===== src/rtl/timer_pkg.sv =====
// Shared types and constants for the system-timer alarm scheduler.
package timer_pkg;

    localparam int unsigned TIM_W = 64;

    typedef logic [TIM_W-1:0] tim_val_t;

    localparam logic TIM_MODE_ONESHOT  = 1'b0;
    localparam logic TIM_MODE_PERIODIC = 1'b1;

    typedef enum logic {
        ST_IDLE    = 1'b0,
        ST_PRESENT = 1'b1
    } arb_state_e;

endpackage


===== src/rtl/timer_rr_arb.sv =====
// Combinational round-robin pick: first pending channel after last_grant, wrapping.
module timer_rr_arb
    import timer_pkg::*;
#(
    parameter  int unsigned NUM_CH = 4,
    localparam int unsigned CH_W   = $clog2(NUM_CH)
) (
    input  logic [NUM_CH-1:0] pend,
    input  logic [CH_W-1:0]   last_grant,
    output logic [CH_W-1:0]   grant_c,
    output logic              any_c
);

    logic [CH_W-1:0] idx;

    // Scan offsets 1..NUM_CH from last_grant; the lowest offset that is pending wins.
    always_comb begin
        grant_c = '0;
        any_c   = 1'b0;
        idx     = '0;
        for (int unsigned off = 1; off <= NUM_CH; off++) begin
            idx = CH_W'((32'(last_grant) + off) % NUM_CH);
            if (!any_c && pend[idx]) begin
                grant_c = idx;
                any_c   = 1'b1;
            end
        end
    end

endmodule


===== src/rtl/timer_alarm_sched.sv =====
// Multi-channel compare/alarm scheduler presenting one pending channel at a time.
module timer_alarm_sched
    import timer_pkg::*;
#(
    parameter  int unsigned NUM_CH = 4,
    localparam int unsigned CH_W   = $clog2(NUM_CH)
) (
    input  logic              sys_clk,
    input  logic              sys_rst_n,
    input  logic [TIM_W-1:0]  cnt_val,
    input  logic              cfg_we,
    input  logic [CH_W-1:0]   cfg_ch,
    input  logic [TIM_W-1:0]  cfg_cmp,
    input  logic [TIM_W-1:0]  cfg_period,
    input  logic              cfg_mode,
    input  logic              cfg_en,
    output logic              irq_valid,
    output logic [CH_W-1:0]   irq_ch,
    input  logic              irq_ack,
    output logic              tim_int,
    output logic [NUM_CH-1:0] armed,
    output logic [NUM_CH-1:0] pending,
    output logic [NUM_CH-1:0] ovr
);

    arb_state_e        state_q, state_d;
    logic              irq_valid_q, irq_valid_d;
    logic [CH_W-1:0]   irq_ch_q, irq_ch_d;
    logic [CH_W-1:0]   last_grant_q, last_grant_d;
    // Presented channel has not been reconfigured since it was granted.
    logic              live_q, live_d;

    logic [NUM_CH-1:0] armed_q, armed_d;
    logic [NUM_CH-1:0] pending_q, pending_d;
    logic [NUM_CH-1:0] ovr_q, ovr_d;
    logic [NUM_CH-1:0] mode_q, mode_d;
    tim_val_t          cmp_q    [NUM_CH];
    tim_val_t          cmp_d    [NUM_CH];
    tim_val_t          period_q [NUM_CH];
    tim_val_t          period_d [NUM_CH];

    logic [NUM_CH-1:0] match_c;
    logic [NUM_CH-1:0] cfg_hit_c;
    logic [NUM_CH-1:0] ack_clr_c;
    logic              ack_c;
    logic [CH_W-1:0]   arb_grant_c;
    logic              arb_any_c;

    assign ack_c = (state_q == ST_PRESENT) && irq_ack;

    timer_rr_arb #(.NUM_CH(NUM_CH)) u_arb (
        .pend       (pending_q),
        .last_grant (last_grant_q),
        .grant_c    (arb_grant_c),
        .any_c      (arb_any_c)
    );

    // Per-channel config, match, reload and pending/overrun bookkeeping.
    always_comb begin
        armed_d   = armed_q;
        pending_d = pending_q;
        ovr_d     = ovr_q;
        mode_d    = mode_q;
        cmp_d     = cmp_q;
        period_d  = period_q;
        match_c   = '0;
        cfg_hit_c = '0;
        ack_clr_c = '0;
        for (int unsigned i = 0; i < NUM_CH; i++) begin
            cfg_hit_c[i] = cfg_we && (cfg_ch == CH_W'(i));
            match_c[i]   = armed_q[i] && (cnt_val == cmp_q[i]);
            ack_clr_c[i] = ack_c && live_q && (irq_ch_q == CH_W'(i));
            if (cfg_hit_c[i]) begin
                // A write discards any match on the same edge.
                cmp_d[i]     = cfg_cmp;
                period_d[i]  = cfg_period;
                mode_d[i]    = cfg_mode;
                armed_d[i]   = cfg_en;
                pending_d[i] = 1'b0;
                ovr_d[i]     = 1'b0;
            end else begin
                if (ack_clr_c[i]) begin
                    pending_d[i] = 1'b0;
                end
                if (match_c[i]) begin
                    // A match beats a simultaneous ack and is not an overrun.
                    pending_d[i] = 1'b1;
                    if (pending_q[i] && !ack_clr_c[i]) begin
                        ovr_d[i] = 1'b1;
                    end
                    if ((mode_q[i] == TIM_MODE_PERIODIC) && (period_q[i] != '0)) begin
                        cmp_d[i] = cmp_q[i] + period_q[i];
                    end else begin
                        armed_d[i] = 1'b0;
                    end
                end
            end
        end
    end

    // Arbiter FSM next-state and presented-interrupt outputs.
    always_comb begin
        state_d      = state_q;
        irq_valid_d  = irq_valid_q;
        irq_ch_d     = irq_ch_q;
        last_grant_d = last_grant_q;
        live_d       = live_q;
        case (state_q)
            ST_IDLE: begin
                if (arb_any_c) begin
                    irq_ch_d    = arb_grant_c;
                    irq_valid_d = 1'b1;
                    live_d      = !(cfg_we && (cfg_ch == arb_grant_c));
                    state_d     = ST_PRESENT;
                end
            end
            ST_PRESENT: begin
                if (cfg_we && (cfg_ch == irq_ch_q)) begin
                    live_d = 1'b0;
                end
                if (irq_ack) begin
                    irq_valid_d  = 1'b0;
                    last_grant_d = irq_ch_q;
                    live_d       = 1'b0;
                    state_d      = ST_IDLE;
                end
            end
            default: begin
                state_d = ST_IDLE;
            end
        endcase
    end

    // State registers; last_grant resets to the top channel so channel 0 wins first.
    always_ff @(posedge sys_clk or negedge sys_rst_n) begin
        if (!sys_rst_n) begin
            state_q      <= ST_IDLE;
            irq_valid_q  <= 1'b0;
            irq_ch_q     <= '0;
            last_grant_q <= CH_W'(NUM_CH - 1);
            live_q       <= 1'b0;
            armed_q      <= '0;
            pending_q    <= '0;
            ovr_q        <= '0;
            mode_q       <= '0;
            for (int unsigned i = 0; i < NUM_CH; i++) begin
                cmp_q[i]    <= '0;
                period_q[i] <= '0;
            end
        end else begin
            state_q      <= state_d;
            irq_valid_q  <= irq_valid_d;
            irq_ch_q     <= irq_ch_d;
            last_grant_q <= last_grant_d;
            live_q       <= live_d;
            armed_q      <= armed_d;
            pending_q    <= pending_d;
            ovr_q        <= ovr_d;
            mode_q       <= mode_d;
            cmp_q        <= cmp_d;
            period_q     <= period_d;
        end
    end

    assign irq_valid = irq_valid_q;
    assign irq_ch    = irq_ch_q;
    assign tim_int   = irq_valid_q;
    assign armed     = armed_q;
    assign pending   = pending_q;
    assign ovr       = ovr_q;

endmodule


===== config.mk =====
export PLATFORM = asap7
export DESIGN_NAME = timer_alarm_sched
export DESIGN_NICKNAME = d
export VERILOG_FILES = /design/src/rtl/timer_pkg.sv /design/src/rtl/timer_rr_arb.sv /design/src/rtl/timer_alarm_sched.sv
export SDC_FILE = /design/constraint.sdc
export NUM_CORES = 2
export LEC_CHECK = 0
export BUFFER_PORTS_ARGS = -buffer_cell BUFx2_ASAP7_75t_R
export CORE_ASPECT_RATIO = 1.25
export CORE_UTILIZATION = 60
export CORNER = BC
export CTS_CLUSTER_DIAMETER = 5
export DETAILED_ROUTE_END_ITERATION = 7
export PLACE_DENSITY = 0.8
export REMOVE_ABC_BUFFERS = 1
export SYNTH_ARGS = -nofsm -noshare
export SYNTH_HDL_FRONTEND = slang
export SYNTH_SLANG_ARGS = --single-unit

===== constraint.sdc =====
# times in ps, capacitances in fF
create_clock -name sys_clk -period 465 [get_ports sys_clk]
set_input_delay 93 -clock sys_clk [delete_from_list [all_inputs] [get_ports sys_clk]]
set_output_delay 93 -clock sys_clk [all_outputs]
set_load 1 [all_outputs]

==> results.md <==
- FF+latch count, synth: 535
- Total grt overflow: 0
- Post-Syn Area: 810 µm²
- Max-cap viol count: 0
- Worst Setup Path Type: register to register
- WL M4: 4.63 mm
- Crit-path max FO: 28
- VDD IR max: 0.00811 V
- Status: completed
- Aggregate routed wire length: between 20 and 30 mm
- Layout Cells excl Fill: 6992
- Predominant post-synthesis flop cell: DFFASRHQNx1
- First-pass GRT wire length: 37.1 mm
- Setup ws final: 51.0 ps
- Maximum clock frequency: roughly 2400 MHz
- Period utilization: 0.890
- Worst EP required: 532 ps
- Synth Area per Inst: between 0.1 and 0.15 µm²
- DRT M2 WL: about 7.3 mm
- Ys async rst share: 1.00
- Relative slew slack: 0.456
- Routed len/inst: ~3.9 µm
- CTS sink cnt: 535
- Vias in the first global route: 55929
- DR vias/cell: approximately 9.6
- Hold Violations, Final: 0
- Inserted Diodes: 0
- M3 Wirelength: 12.7 mm
- Gate Count Post-Synth: 6227
- Arr. time, crit path: 481 ps
- Worst Skew: 10.7 ps
- Die Height: 43.1 µm
- Die area: ~1500 µm²
- Resized Gates After CTS: 0
- Yosys top cell by area: DFFASRHQNx1
- # nets final: between 6000 and 7000
- GPL Wtd Cong: 0.787
- Post-DP HPWL: between 20 and 25 mm
- Area share of the largest cell type after synthesis: 0.250
- Min cycle time layout: 414 ps
- Initial Utilization: 0.605
- Largest net degree at the start of global routing: 95
- Uppermost layer routed: M7
- Main area contributors after synthesis: DFFASRHQNx1, XOR2x2, AO21x1
- Worst slew pin tran: 174 ps
- RSZ-0062 raised after global routing: false
- Yosys Warn Count: 1
- CTS Root Cell: BUFx8
- DR iter-0 viols: 2092
- Via count: between 60000 and 70000
- Final setup violation count: 0
- Top-count cell post-synth: AO21x1
- TritonCTS clock tree: done
- Critical path launch point type: register
- Routed Antenna Nets: 0
- Setup Buffers After CTS: 0
- Clk Latency, worst-skew pair: 89 ps
- Layout area overhead: 6.69%
- Synth unique cells: 55
- FILL cells: approximately 6900
- Cell Count Post-Placement: 6832
- Reg clk slew, reported paths: 10 ps
- DRT Pass-1 Iters: 7
- Site Rows: 151
- Core Region: 1340 µm²
- H-tree depth: 3
- Detailed-route DRC error count: 0
- Pins over their slew limit: 0
- Critical Path Sink Type: register
- Hold Crit Class: input pin to asynchronous set/reset pin
- Final TNS setup: 0 ps
- I/O Buffers: 215
- CTS buffer count: 85
- Hold bufs inserted after CTS: 0
- Pre-CTS WS: roughly 36 ps
- Commonest cells post-synth: AO21x1, DFFASRHQNx1, BUFx2
- Total track usage: 0.208
- Share of layout cells above drive strength 1: 0.367
- Die extent in x: 34.9 µm
- Largest buffer count on any clock path: 3
- Static Leak: 512 nW
- Seq/Total Area, Yosys: 0.250
- PwrDens: 12500 nW/µm²
- Number of top-level pins: 216
## registers in the layout, summed over array words and instances (netlist names)
signal,cells
mode_q,4
state_q,1
irq_valid,1
pending,4
ovr,4
live_q,1
last_grant_q,2
armed,4
irq_ch,2
period_q,256
cmp_q,256
## routing by layer
metal  GRT usage  vias up
M1             -    22050
M2         0.414    36397
M3         0.412     7362
M4        0.0876     1271
M5         0.112       83
M6             0       17
M7       0.00250        -
## cell usage in the layout, fill, tap and decap left out, types with 39 or more instances in the layout
master,synthesis,layout
AND2x2,492,492
AND3x1,130,126
AND4x1,240,240
AND5x1,46,46
AO211x2,39,39
AO21x1,676,676
AO221x1,112,112
AO22x1,85,85
AO32x1,50,50
AOI211x1,110,110
AOI21x1,97,97
BUFx16f,0,78
BUFx2,515,218
DFFASRHQNx1,535,535
INVx1,290,290
MAJx2,122,122
NAND2x1,251,251
NOR2x1,443,443
OA211x2,122,122
OA21x2,181,181
OAI21x1,174,174
OAI22x1,74,74
OR2x2,207,207
OR3x1,130,127
OR4x1,93,93
OR5x1,45,45
TIEHIx1,1,535
XNOR2x2,359,359
XOR2x2,375,375
## cells by family after synthesis
kind of cell,synth area share
AOI/OAI and AO/OA,0.269
xor gates and xnor gates,0.148
adders and majority gates,0.0208
buffers and inverters,0.0706
DFF,0.250
other,0.0000540
and+or+nand+nor,0.241
## through the flow
step           hold slack [ps]  instance area [µm²]  total power [mW]  utilization
3_5_place_dp              39.8                  823              7.70        0.615
2_1_floorplan             38.1                  790              6.89            -
4_1_cts                   8.60                  864              10.7        0.646
6_report                  12.7                  865              10.8        0.646
5_1_grt                   7.58                  865              11.0        0.646
3_3_place_gp              39.5                  823              7.66        0.615
## path summary, 6_finish.rpt
| kind | startpoint | endpoint | slack [ps] | depth (start not counted) |
|---|---|---|---|---|
| setup / recovery | cmp_q[133] | cmp_q[178] | 51 | 10 |
| hold / removal | sys_rst_n | period_q[201] | 13 | 1 |
| setup reg to reg | cmp_q[133] | cmp_q[178] | 51 | 10 |
| hold reg to reg | irq_valid | irq_valid | 40 | 1 |
| max in group asynchronous | sys_rst_n | period_q[232] | 275 | 3 |
| min in group sys_clk | irq_ack | state_q | 17 | 2 |
## where the power goes
group | internal [mW] | leakage [nW] | total [mW] | switching, mW
Clock | 1.84 | 34.3 | 2.98 | 1.14
Combinational | 2.68 | 416 | 5.09 | 2.41
Sequential | 1.82 | 61.6 | 2.76 | 0.940
Total | 6.33 | 512 | 10.8 | 4.49
## critical path: stages (launching register included)
cell	delay (ps)
DFFASRHQNx1	75
XNOR2x1	26
OR4x1	27
OR5x1	30
OR5x1	34
OR4x1	39
OR2x6	33
INVx2	48
OA31x2	32
XNOR2x2	20
AO21x1	13
## area by class of cell
| cell class | instances | area, µm² | share of cell area |
|---|---|---|---|
| clock buffer | 98 | 28.3 | 0.0327 |
| clock inverter | 61 | 13.5 | 0.0156 |
| inverter | 292 | 12.9 | 0.0149 |
| multi-input combinational | 4823 | 551 | 0.637 |
| sequential | 535 | 203 | 0.235 |
| tap | 378 | 11.0 | 0.0127 |
| tie | 535 | 23.4 | 0.0271 |
| timing repair buffer | 270 | 21.9 | 0.0253 |
(Power assumes the default switching activity.)
